[config.mk]
export PLATFORM = ihp-sg13g2
export DESIGN_NAME = multicycle_controller
export DESIGN_NICKNAME = d
export VERILOG_FILES = /design/src/rtl/multicycle_controller.sv
export SDC_FILE = /design/constraint.sdc
export NUM_CORES = 1
export LEC_CHECK = 0
export BUFFER_PORTS_ARGS = -buffer_cell sg13g2_buf_2
export CAP_MARGIN = 20
export CORE_AREA = 18 18 81 84
export DETAILED_ROUTE_END_ITERATION = 12
export DIE_AREA = 0 0 99 102
export HOLD_SLACK_MARGIN = 0.03
export PLACE_DENSITY_LB_ADDON = 0.08
export SYNTH_ARGS = -nofsm -noshare
export SYNTH_HDL_FRONTEND = slang
export SYNTH_SLANG_ARGS = --single-unit
[constraint.sdc]
create_clock -name clk -period 1.58 [get_ports clk]
set_clock_uncertainty 0.15 [all_clocks]
set_input_delay 0 -clock clk [delete_from_list [all_inputs] [get_ports clk]]
set_output_delay 0 -clock clk [all_outputs]
set_load 0.01 [all_outputs]
[src/rtl/multicycle_controller.sv]
// multicycle_controller: control FSM for a multicycle RV32-style datapath.
// State is registered; datapath selects and strobes are decoded from the
// registered state (FETCH/BEQ strobes also follow mem_ready/zero).
// A wait counter bounds every memory wait; on expiry bus_err pulses and the
// FSM restarts at FETCH.
// Optional feature: define MULTICYCLE_ILLEGAL_TRAP_EN to send illegal opcodes
// to a TRAP state that holds until reset (otherwise they return to FETCH).
module multicycle_controller #(
  parameter int unsigned MEM_TIMEOUT = 16
) (
  input  logic       clk,
  input  logic       rst,
  input  logic [6:0] op,
  input  logic       zero,
  input  logic       mem_ready,
  output logic       pc_write,
  output logic       ir_write,
  output logic       mem_write,
  output logic       reg_write,
  output logic       adr_src,
  output logic [1:0] alu_src_a,
  output logic [1:0] alu_src_b,
  output logic [1:0] result_src,
  output logic [1:0] alu_op,
  output logic       bus_err,
  output logic [3:0] state
);

  localparam int unsigned   CW    = $clog2(MEM_TIMEOUT) + 1;
  localparam logic [CW-1:0] LIMIT = CW'(MEM_TIMEOUT - 1);

  localparam logic [6:0] OP_LOAD   = 7'b0000011;
  localparam logic [6:0] OP_STORE  = 7'b0100011;
  localparam logic [6:0] OP_RTYPE  = 7'b0110011;
  localparam logic [6:0] OP_ITYPE  = 7'b0010011;
  localparam logic [6:0] OP_JAL    = 7'b1101111;
  localparam logic [6:0] OP_BRANCH = 7'b1100011;

  typedef enum logic [3:0] {
    S_FETCH    = 4'd0,
    S_DECODE   = 4'd1,
    S_MEMADR   = 4'd2,
    S_MEMREAD  = 4'd3,
    S_MEMWB    = 4'd4,
    S_MEMWRITE = 4'd5,
    S_EXECR    = 4'd6,
    S_EXECI    = 4'd7,
    S_ALUWB    = 4'd8,
    S_JAL      = 4'd9,
    S_BEQ      = 4'd10
`ifdef MULTICYCLE_ILLEGAL_TRAP_EN
    , S_TRAP   = 4'd11
`endif
  } state_t;

  state_t        state_q;
  state_t        state_d;
  logic [CW-1:0] wait_cnt;
  logic [CW-1:0] wait_cnt_d;
  logic          in_wait;
  logic          timeout;

  // Next-state and wait-counter logic; timeout overrides the normal wait.
  always_comb begin
    state_d    = state_q;
    wait_cnt_d = wait_cnt;
    in_wait    = (state_q == S_FETCH) || (state_q == S_MEMREAD) ||
                 (state_q == S_MEMWRITE);
    timeout    = in_wait && !mem_ready && (wait_cnt == LIMIT);

    case (state_q)
      S_FETCH:    if (mem_ready) state_d = S_DECODE;
      S_DECODE: begin
        case (op)
          OP_LOAD, OP_STORE: state_d = S_MEMADR;
          OP_RTYPE:          state_d = S_EXECR;
          OP_ITYPE:          state_d = S_EXECI;
          OP_JAL:            state_d = S_JAL;
          OP_BRANCH:         state_d = S_BEQ;
`ifdef MULTICYCLE_ILLEGAL_TRAP_EN
          default:           state_d = S_TRAP;
`else
          default:           state_d = S_FETCH;
`endif
        endcase
      end
      S_MEMADR:   state_d = op[5] ? S_MEMWRITE : S_MEMREAD;
      S_MEMREAD:  if (mem_ready) state_d = S_MEMWB;
      S_MEMWB:    state_d = S_FETCH;
      S_MEMWRITE: if (mem_ready) state_d = S_FETCH;
      S_EXECR:    state_d = S_ALUWB;
      S_EXECI:    state_d = S_ALUWB;
      S_ALUWB:    state_d = S_FETCH;
      S_JAL:      state_d = S_ALUWB;
      S_BEQ:      state_d = S_FETCH;
`ifdef MULTICYCLE_ILLEGAL_TRAP_EN
      S_TRAP:     state_d = S_TRAP;
`endif
      default:    state_d = S_FETCH;
    endcase

    if (timeout) state_d = S_FETCH;

    // A timeout from FETCH re-enters FETCH, so it must also clear the count.
    if ((state_d != state_q) || timeout)
      wait_cnt_d = '0;
    else if (in_wait && !mem_ready && (wait_cnt != '1))
      wait_cnt_d = wait_cnt + 1'b1;
  end

  // State and wait-counter registers with synchronous reset.
  always_ff @(posedge clk) begin
    if (rst) begin
      state_q  <= S_FETCH;
      wait_cnt <= '0;
    end else begin
      state_q  <= state_d;
      wait_cnt <= wait_cnt_d;
    end
  end

  // Datapath selects and strobes decoded from the registered state.
  always_comb begin
    pc_write   = 1'b0;
    ir_write   = 1'b0;
    mem_write  = 1'b0;
    reg_write  = 1'b0;
    adr_src    = 1'b0;
    alu_src_a  = 2'b00;
    alu_src_b  = 2'b00;
    result_src = 2'b00;
    alu_op     = 2'b00;
    case (state_q)
      S_FETCH: begin
        alu_src_b  = 2'b10;
        result_src = 2'b10;
        ir_write   = mem_ready;
        pc_write   = mem_ready;
      end
      S_DECODE: begin
        alu_src_a = 2'b01;
        alu_src_b = 2'b01;
      end
      S_MEMADR: begin
        alu_src_a = 2'b10;
        alu_src_b = 2'b01;
      end
      S_MEMREAD: adr_src = 1'b1;
      S_MEMWB: begin
        result_src = 2'b01;
        reg_write  = 1'b1;
      end
      S_MEMWRITE: begin
        adr_src   = 1'b1;
        mem_write = 1'b1;
      end
      S_EXECR: begin
        alu_src_a = 2'b10;
        alu_op    = 2'b10;
      end
      S_EXECI: begin
        alu_src_a = 2'b10;
        alu_src_b = 2'b01;
        alu_op    = 2'b10;
      end
      S_ALUWB: reg_write = 1'b1;
      S_JAL: begin
        alu_src_a = 2'b01;
        alu_src_b = 2'b10;
        pc_write  = 1'b1;
      end
      S_BEQ: begin
        alu_src_a = 2'b10;
        alu_op    = 2'b01;
        pc_write  = zero;
      end
      default: ;
    endcase
  end

  // Reset takes precedence over a coincident timeout.
  assign bus_err = timeout && !rst;
  assign state   = state_q;

endmodule

# Word-level counts from Yosys, hierarchy flattened

Index checks and enable logic that the tools add are counted.

$add $sub $neg: 1
Multipliers: 0
Div/mod/pow operators: 0
Order comparisons: 0
Equality and inequality tests: 19
Shift-type cells: 0
Mux-type cells: 16
Bitwise operators: 0
Reductions and logical operators: 20

Operators with widths:

| cell                                          | count |
|---|---|
| case mux 4 bit (6 select lines)               | 1 |
| case mux 4 bit (5 select lines)               | 1 |
| == test 4 x 3 -> 1 bit, second input constant | 4 |
| 2-to-1 mux 4 bit                              | 4 |
| case mux 2 bit (2 select lines)               | 4 |
| == test 7 x 6 -> 1 bit, second input constant | 2 |
| == test 7 bit, second input constant          | 2 |
| OR reduction 2 bit                            | 7 |
| == test 4 bit, second input constant          | 3 |
| == test 4 x 2 -> 1 bit, second input constant | 2 |
| == test 7 x 2 -> 1 bit, second input constant | 1 |
| == test 7 x 5 -> 1 bit, second input constant | 1 |
| OR reduction 3 bit                            | 2 |
| adder 5 x 1 -> 5 bit, second input constant   | 1 |
| == test 5 x 4 -> 1 bit, second input constant | 1 |
| != test 5 bit, second input constant          | 1 |
| == test 4 x 1 -> 1 bit, second input constant | 1 |
| logical AND 1 bit                             | 4 |
| logical NOT 4 bit                             | 1 |
| 2-to-1 mux 1 bit                              | 4 |
| != test 4 bit                                 | 1 |
| OR reduction 4 bit                            | 1 |
| logical OR 1 bit                              | 3 |
| 2-to-1 mux 3 bit                              | 1 |
| other kinds (2)                               | 3 |

Bits in registers: 9
Latch bits: 0
Bits in writable memories: 0
Memory bits (read-only): 0
Input port bits: 11
Output and inout bits: 18
Word-level logic and storage cells: 58
Memories: 0

# Longest topological paths before layout

Gate-level depths: netlist of run 1.

Depth in word-level cells: 9
Mapped depth: 6
Mapped depth without buffers: 5

# Worst setup path before layout of run 1

OpenSTA, ideal clock, no wires.

Path kind: register to register
Start: reg state_q[1], in the netlist state[1]
End: reg wait_cnt[2]
Library setup time: 0.126 ns
Arrival time: 0.947 ns
Data required time: 1.304 ns
Slack: 0.357 ns
Cell stages (with the launch flop): 7
Buffers on the path: 1
Clock period less this slack: 1.223 ns
Cells stage by stage: dfrbpq_1 buf_8 xor2_1 o21ai_1 nand4_1 mux2_1 nor3_2

Word-level cells in the longest chain between the ends: 9
Elaborated cells on any way between the ends: 22
Those cells by class: eq/ne: 8; mux: 5; reduce/logical: 9

Ends and longest elaborated chain:

| what                                                                                    | RTL line | source |
|---|---|---|
| start: declaration                                                                      | 56       | `state_t state_q;` |
| start signal: assignment                                                                | 117      | `state_q <= state_d;` |
| parallel branches: the longest is 9 deep, another holds case mux 4 bit (6 select lines) | -        |  |
| end signal: assignment                                                                  | 118      | `wait_cnt <= wait_cnt_d;` |
| end: declaration                                                                        | 58       | `logic [CW-1:0] wait_cnt;` |

Parallel ways; which one is timed is not known.
A chain may end at the register's enable or synchronous reset.

# Final worst setup path of run 1

Start: in op[1]
End: reg state_q[2], in the netlist state[2]

Word-level cells in the longest chain between the ends: 5
Elaborated cells on any way between the ends: 10
Those cells by class: eq/ne: 6; mux: 3; reduce/logical: 1

Ends and longest elaborated chain:

| what                                                             | RTL line | source |
|---|---|---|
| start: declaration                                               | 13       | `input logic [6:0] op,` |
| == test 7 x 2 -> 1 bit or == test 7 x 6 -> 1 bit (tied branches) | 74       | `case (op)` |
| OR reduction 2 bit                                               | 74       |  |
| case mux 4 bit (5 select lines) *                                | 74       |  |
| case mux 4 bit (6 select lines) *                                | 71       | `case (state_q)` |
| 2-to-1 mux 4 bit *                                               | 102      | `if (timeout) state_d = S_FETCH;` |

Mark *: on every way between the ends. The rest lies on a longest branch, timed or not.

==> impl_metrics.json, run 1 <==
{
  "outcome": "finished, final reports clean",
  "numCtsBuffers": 3,
  "r2r_slack_ns": 0.25,
  "routed-wl-metal4_um": 38,
  "tightest_slew_ns": 0.282,
  "htreeDepth": 1,
  "critical_path_class": "input pin to flop",
  "yosysSeqAreaShare": 0.334,
  "required_ns": 1.47,
  "grt_overflow": 0,
  "wirelength_um": 3240,
  "core_mm2": 0.00401,
  "p_int_w": 0.000388,
  "worst_slack_ns": 0.206,
  "clkLatencyLatePin_ns": 0.17,
  "relSlewSlack": 0.887,
  "min_path_cells": 4,
  "arrival_ns": 1.27,
  "p_sw_w": 0.0000944,
  "antenna_found_initial": 0,
  "finalSetupViolations": 0,
  "taps": 0,
  "nets": 160,
  "r2r.worst_path.cells": 5,
  "cts_max_path_buffers": 2,
  "grt_start_max_net_pins": 9,
  "fill_cells": 263,
  "multi_input_area_um2": 787,
  "drv_fanout": 0,
  "synth_cell_types": 30,
  "rr_startpoint": "state[0]",
  "pre_cts_slack_ns": 0.272,
  "end_kind": "flop",
  "maxCapViolations": 0,
  "fin_crit_sh": 0.870,
  "drive_gt1_frac": 0.236,
  "ys_seq_elements": 9,
  "synthCells": 99,
  "numPortBuffers": 28,
  "yosys_most_used_dff": "dfrbpq_1",
  "grt_pass1_vias": 845,
  "drc": 0,
  "leakage_nw": 144,
  "yosysWarnings": 1,
  "rsz0062_at_grt": "false",
  "stdcell_count": 148,
  "cts.clk_slew.worst_paths_ns": 0.07,
  "cts.sinks": 9,
  "start_util": 0.329,
  "rows": 17,
  "dp_hpwl_um": 2580,
  "worstReg2RegEnd": "wait_cnt[2]",
  "swShare": 0.196,
  "period_minus_slack_ns": 1.37,
  "powerDensity_mw_per_mm2": 268,
  "die_height_um": 102,
  "min_to": "wait_cnt[2]",
  "drt_first_pass_iters": 4,
  "viasPerCell": 5.47,
  "clkPwrFrac": 0.197,
  "grt_pass1_wl_um": 5230,
  "wl_metal2_um": 1860,
  "drtIter0Drc": 83,
  "crit_path_max_fanout": 4,
  "ir_drop_mv": 2.15,
  "syn_area_mm2": 0.00132,
  "final_common_cell": "buf_2",
  "area_growth_pct": 36.5,
  "final_max_slew_viol_count": 0,
  "die-width_um": 99,
  "min_from": "mem_ready",
  "regArea_um2": 441,
  "num_vias": 810,
  "p_comb_frac": 0.156,
  "cts_tree": "built",
  "routedWlPerCell_um": 21.9,
  "place_congestion": 0.466,
  "syn_area_per_cell_um2": 13.3,
  "die_area_mm2": 0.0101,
  "top_layer_used": "Metal4",
  "ant_nets": 0,
  "pwr-share-seq": 0.647,
  "worstHoldPathType": "input pin to flop",
  "final-hold-violation-count": 0,
  "ioPinCount": 29,
  "worstSetupStartpointType": "input pin",
  "root_buffer": "buf_2",
  "fmax_mhz": 728,
  "fin_tns_setup_ns": 0,
  "wl_metal3_um": 1350,
  "mostFrequentLayoutCells": "buf_2, nor2_1",
  "place_inst": 135,
  "grt_usage": 0.0471,
  "n_antenna_cell": 0
}
-- cell usage after synthesis, types with 2 or more instances --
library cell / n / area [µm²]
nor3_1: 8 / 72.6
nand3_1: 6 / 54.4
dfrbpq_1: 9 / 441
and2_1: 4 / 36.3
nand3b_1: 2 / 25.4
nand2_1: 4 / 29.0
xnor2_1: 3 / 43.5
nor2_1: 12 / 87.1
a21oi_1: 9 / 81.6
nand2b_1: 4 / 36.3
mux2_1: 3 / 54.4
a21o_1: 2 / 25.4
o21ai_1: 3 / 27.2
buf_2: 2 / 18.1
a22oi_1: 2 / 21.7
xor2_1: 2 / 29.0
inv_1: 6 / 32.7
buf_1: 2 / 14.5
nand4_1: 5 / 54.4
-- worst max-delay path, cell delays in order --
cell and delay (ns):
dlygate4sd3_1 0.34, buf_2 0.07, nand2_1 0.04, dlygate4sd3_1 0.39, nor4_2 0.17, nand4_1 0.15
a21oi_1 0.10
-- kinds of logic (layout without fill, tap and decap cells) --
logic type | after synthesis | count (layout) | synth area share
flip-flops | 9 | 9 | 0.334
multiplexers | 3 | 3 | 0.0412
XOR/XNOR | 5 | 5 | 0.0549
buffers and inverters | 12 | 53 | 0.0728
AO/OA/AOI/OAI | 16 | 16 | 0.118
AND/OR/NAND/NOR | 53 | 53 | 0.374
other | 1 | 9 | 0.00549
-- power groups by stage --
stage,clock network [W],registers [W],logic [W]
after floorplan,0,0.000317,0.0000351
after global placement,0,0.000318,0.0000608
after detailed placement,0,0.000318,0.0000612
after CTS,0.000100,0.000312,0.0000747
after global routing,0.000109,0.000312,0.0000835
final,0.0000950,0.000312,0.0000752
-- layer usage --
metal	vias to the layer above	GRT usage
Metal1	438	-
Metal2	362	0.128
Metal3	10	0.0669
Metal4	0	0
Metal5	-	0
-- area by class of cell --
| type | instances | share of cell area |
|---|---|---|
| multi-input cells | 77 | 0.437 |
| flip-flops and latches | 9 | 0.244 |
| repair buffers | 42 | 0.242 |
| tie cells | 9 | 0.0362 |
| inverters | 7 | 0.0221 |
| clock buffers | 3 | 0.0151 |
| clock inverters | 1 | 0.00302 |
-- state kept, by name (all words and copies together), names as in the netlist --
register	cells
state	4
wait_cnt	5
-- stage by stage --
stage | hold slack (ns) | power, W | utilization | cell area (µm²)
after detailed placement | 0.00876 | 0.000379 | 0.402 | 1610
after global routing | 0.0742 | 0.000504 | 0.450 | 1800
after global placement | 0.00569 | 0.000379 | 0.402 | 1610
final | 0.0397 | 0.000483 | 0.450 | 1800
after CTS | 0.0329 | 0.000487 | 0.447 | 1790
after floorplan | -0.111 | 0.000352 | - | 1380
-- worst max-delay path by stage --
stage | start | end | slack (ns)
after detailed placement | state[1] | state[2] | 0.27
after floorplan | state[1] | wait_cnt[2] | 0.36
after global placement | state[1] | state[2] | 0.27
after global routing | state[0] | bus_err | 0.08
final | op[1] | state[2] | 0.21
after CTS | op[1] | state[2] | 0.08
-- repair_timing --
action / CTS / global route
hold buffers: 9 / 0
setup buffers: 0 / 0
endpoints found under the hold margin: 9 / 0
gates resized for setup: 0 / 1
endpoints found under the setup margin: 0 / 2
Power figures use the tool's default switching activity.
==> inputs of run 2 (changes only) <==
- PLACE_DENSITY: unset -> 0.55
- PLACE_DENSITY_LB_ADDON: 0.08 -> unset
==> impl_metrics.json, run 2 (synthesis results as in run 1) <==
{
  "die_height_um": 102,
  "final_common_cell": "buf_2",
  "final-hold-violation-count": 0,
  "fin_crit_sh": 0.920,
  "critPathSlowestCell": "dlygate4sd3_1",
  "required_ns": 1.46,
  "grt_pass1_wl_um": 4980,
  "cp_slowest_stage_delay_ns": 0.40,
  "start_util": 0.329,
  "clkLatencyLatePin_ns": 0.15,
  "rsz0062_at_grt": "false",
  "drtIter0Drc": 49,
  "area_growth_pct": 39.0,
  "drc": 0,
  "rr_startpoint": "state[0]",
  "r2r.worst_path.cells": 5,
  "maxCapViolations": 0,
  "worstHoldPathType": "input pin to output port",
  "cpMostUsedCell": "dlygate4sd3_1",
  "largest_register_ffs": 5,
  "cts_setup_buffers": 0,
  "crit_path_max_fanout": 3,
  "cts.sinks": 9,
  "routedWlPerCell_um": 20.2,
  "rows": 17,
  "min_path_cells": 6,
  "cts_tree": "built",
  "ioPinCount": 29,
  "dp_hpwl_um": 2460,
  "mostFrequentLayoutCells": "buf_2, nor2_1, dlygate4sd3_1",
  "period_minus_slack_ns": 1.45,
  "min_from": "zero",
  "fin_tns_setup_ns": 0,
  "min_to": "pc_write",
  "place_congestion": 0.498,
  "worstReg2RegEnd": "wait_cnt[1]",
  "drive_gt1_frac": 0.233,
  "worstSetupStartpointType": "input pin",
  "die_area_mm2": 0.0101,
  "cts_max_path_buffers": 2,
  "root_buffer": "buf_2",
  "ir_drop_mv": 1.95,
  "numPortBuffers": 28,
  "antenna_found_initial": 0,
  "die-width_um": 99,
  "grt_start_max_net_pins": 9,
  "tightest_slew_ns": 0.271,
  "finalSetupViolations": 0,
  "htreeDepth": 1,
  "cts.clk_slew.worst_paths_ns": 0.05,
  "end_kind": "flop",
  "core_mm2": 0.00401,
  "wirelength_um": 3040,
  "powerDensity_mw_per_mm2": 260,
  "largest_register": "wait_cnt",
  "n_antenna_cell": 0,
  "grt_overflow": 0,
  "viasPerCell": 5.41,
  "nets": 162,
  "numCtsBuffers": 3,
  "arrival_ns": 1.34,
  "grt_usage": 0.0436,
  "drt_first_pass_iters": 4,
  "taps": 0,
  "critical_path.startpoint": "op[5]",
  "ant_nets": 0,
  "num_vias": 811,
  "cp_num_buf_inv": 3,
  "relSlewSlack": 0.892,
  "drv_fanout": 0,
  "r2r_slack_ns": 0.25,
  "fmax_mhz": 688,
  "grt_pass1_vias": 811,
  "critPathTopFamily": "buffers and inverters",
  "utilization": 0.458,
  "final_max_slew_viol_count": 0,
  "outcome": "finished, final reports clean",
  "crit_chain": "dlygate4sd3_1 > buf_2 > nor2b_1 > nand4_1 > o21ai_1 > dlygate4sd3_1 > a22oi_1 > nor2_1",
  "leakage_nw": 144,
  "critical_path_class": "input pin to flop"
}
-- run 2: cell types whose count changed in the layout (fill, tap and decap cells not counted), sizes merged --
cell         delta
dlygate4sd3     +2
-- run 2: worst max path at each step --
stage               cells after the start           to  slack, ns
CTS                                     7     state[2]       0.08
detailed placement                      5  wait_cnt[2]       0.27
finish                                  8     state[0]       0.13
floorplan                               6  wait_cnt[2]       0.36
global placement                        5     state[2]       0.29
global route                            8     state[0]       0.03
-- run 2: what timing repair did --
item,4_1_cts,5_1_grt
setup endpoints to repair,0,2
hold endpoints to repair,9,0
hold buffers,11,0
resized for setup,0,1
-- run 2: area by class of cell --
type / count / area [µm²]
timing repair buffer: 44 / 470
clock inverter: 1 / 5.44
fill: 253 / 2170
tie: 9 / 65.3
sequential: 9 / 441
clock buffer: 3 / 27.2
multi-input combinational: 77 / 787
inverter: 7 / 39.9
-- run 2: report_power, final --
group	switching, W	internal [W]	total, W
Combinational	0.0000362	0.0000407	0.0000768
Sequential	0.00000327	0.000311	0.000314
Clock	0.0000472	0.0000396	0.0000868
Total	0.0000866	0.000391	0.000478
-- run 2: tightest hold or removal path, delay by kind of cell --
kind	cells	cell delay [ns]
AO/OA/AOI/OAI	2	0.11
buffers and inverters	2	0.14
AND/OR/NAND/NOR	2	0.07
-- run 2: metrics by stage --
step                cell area, µm²  setup slack [ns]  hold WS (ns)  total power (W)  cells
floorplan                     1380             0.357        -0.111         0.000352    107
global placement              1610             0.289     -0.000818         0.000378    135
detailed placement            1610             0.269      -0.00142         0.000379    135
CTS                           1830            0.0808         0.165         0.000482    150
global route                  1840            0.0328         0.188         0.000499    150
finish                        1840             0.126         0.164         0.000478    150
-- run 2: routing by layer --
layer,GRT usage,vias to the layer above,wire length (µm)
Metal5,0,-,0
Metal4,0,0,52
Metal3,0.0576,14,1160
Metal2,0.124,355,1820
Metal1,-,442,-
==> inputs of run 3 (changes only) <==
- CORE_AREA: 18 18 81 84 -> 35 35 98 101
- DIE_AREA: 0 0 99 102 -> 0 0 133 136
- MAX_ROUTING_LAYER: unset -> Metal4
==> impl_metrics.json, run 3 (synthesis results as in run 1) <==
{
  "root_buffer": "buf_2",
  "finalSetupViolations": 0,
  "cts_tree": "built",
  "grt_usage": 0.0387,
  "r2r.worst_path.cells": 6,
  "die-width_um": 133,
  "viasPerCell": 5.29,
  "drtIter0Drc": 31,
  "core_mm2": 0.00380,
  "rows": 16,
  "clkLatencyLatePin_ns": 0.16,
  "worstSetupStartpointType": "input pin",
  "stdcell_count": 150,
  "worstHoldPathType": "input pin to output port",
  "cts_max_path_buffers": 2,
  "drive_gt1_frac": 0.233,
  "routedWlPerCell_um": 24.0,
  "min_path_cells": 6,
  "largest_register_ffs": 5,
  "start_util": 0.347,
  "pre_cts_slack_ns": 0.208,
  "grt_pass1_vias": 807,
  "num_vias": 794,
  "grt_overflow": 0,
  "n_antenna_cell": 0,
  "crit_path_max_fanout": 3,
  "period_minus_slack_ns": 1.41,
  "grt_pass1_wl_um": 5470,
  "worst_slack_ns": 0.174,
  "cts.clk_slew.worst_paths_ns": 0.06,
  "drt_first_pass_iters": 3,
  "arrival_ns": 1.30,
  "taps": 0,
  "tightest_slew_ns": 0.269,
  "dp_hpwl_um": 2890,
  "die_area_mm2": 0.0181,
  "cts_setup_buffers": 0,
  "end_kind": "flop",
  "drv_fanout": 0,
  "hold_slack_ns": 0.165,
  "antenna_found_initial": 0,
  "mostFrequentLayoutCells": "buf_2, nor2_1, dlygate4sd3_1",
  "place_inst": 135,
  "area_growth_pct": 39.0,
  "required_ns": 1.47,
  "die_height_um": 136,
  "leakage_nw": 129,
  "fmax_mhz": 711,
  "htreeDepth": 1,
  "numPortBuffers": 28,
  "maxCapViolations": 0,
  "largest_register": "wait_cnt",
  "powerDensity_mw_per_mm2": 263,
  "relSlewSlack": 0.893,
  "final_max_slew_viol_count": 0,
  "wirelength_um": 3600,
  "final_common_cell": "buf_2",
  "ant_nets": 0,
  "numCtsBuffers": 3,
  "final-hold-violation-count": 0,
  "outcome": "finished, final reports clean",
  "nets": 162,
  "ioPinCount": 29,
  "cts.sinks": 9,
  "drc": 0,
  "ir_drop_mv": 2.08,
  "fin_tns_setup_ns": 0,
  "fin_crit_sh": 0.890,
  "place_congestion": 0.603,
  "grt_start_max_net_pins": 9,
  "rsz0062_at_grt": "false",
  "critical_path_class": "input pin to flop"
}
==> run 3: cell counts in the layout (fill, tap and decap cells not counted) <==
Identical to the previous run, type by type.
==> run 3: cell type report <==
cell class                 count  area [µm²]
timing repair buffer          44         470
tie                            9        65.3
fill                         249        1970
inverter                       7        39.9
clock inverter                 1        5.44
multi-input combinational     77         787
sequential                     9         441
clock buffer                   3        27.2
==> run 3: per-layer routing <==
metal | global-route usage | wire, µm | vias to the layer above
Metal5 | - | 0 | -
Metal4 | 0 | 32 | 0
Metal3 | 0.0399 | 1390 | 7
Metal1 | - | - | 441
Metal2 | 0.0758 | 2180 | 346
==> run 3: what timing repair did <==
item	4_1_cts	5_1_grt
gates resized for setup	0	1
hold buffers	11	0
endpoints found under the setup margin	0	1
endpoints found under the hold margin	9	0
==> run 3: power by group <==
group	switching (W)	internal, W
clock	0.0000528	0.0000397
sequential	0.00000317	0.000310
combinational	0.0000364	0.0000407
==> run 3: final timing paths <==
kind | startpoint | to | slack [ns]
hold reg to reg | wait_cnt[4] | wait_cnt[4] | 0.18
hold / removal | zero | pc_write | 0.17
setup / recovery | op[5] | state[0] | 0.17
setup reg to reg | state[0] | wait_cnt[2] | 0.19
==> run 3: worst max-delay path: stages <==
cell	delay, ns
dlygate4sd3_1	0.35
buf_2	0.09
nor2b_1	0.14
nand4_1	0.14
o21ai_1	0.06
dlygate4sd3_1	0.39
a22oi_1	0.08
nor2_1	0.06
==> run 3: through the flow <==
| stage | util | area [µm²] | total power [W] |
|---|---|---|---|
| 2_1_floorplan | - | 1380 | 0.000352 |
| 3_3_place_gp | 0.424 | 1610 | 0.000379 |
| 3_5_place_dp | 0.424 | 1610 | 0.000380 |
| 4_1_cts | 0.480 | 1830 | 0.000486 |
| 5_1_grt | 0.483 | 1840 | 0.000503 |
| 6_report | 0.483 | 1840 | 0.000483 |
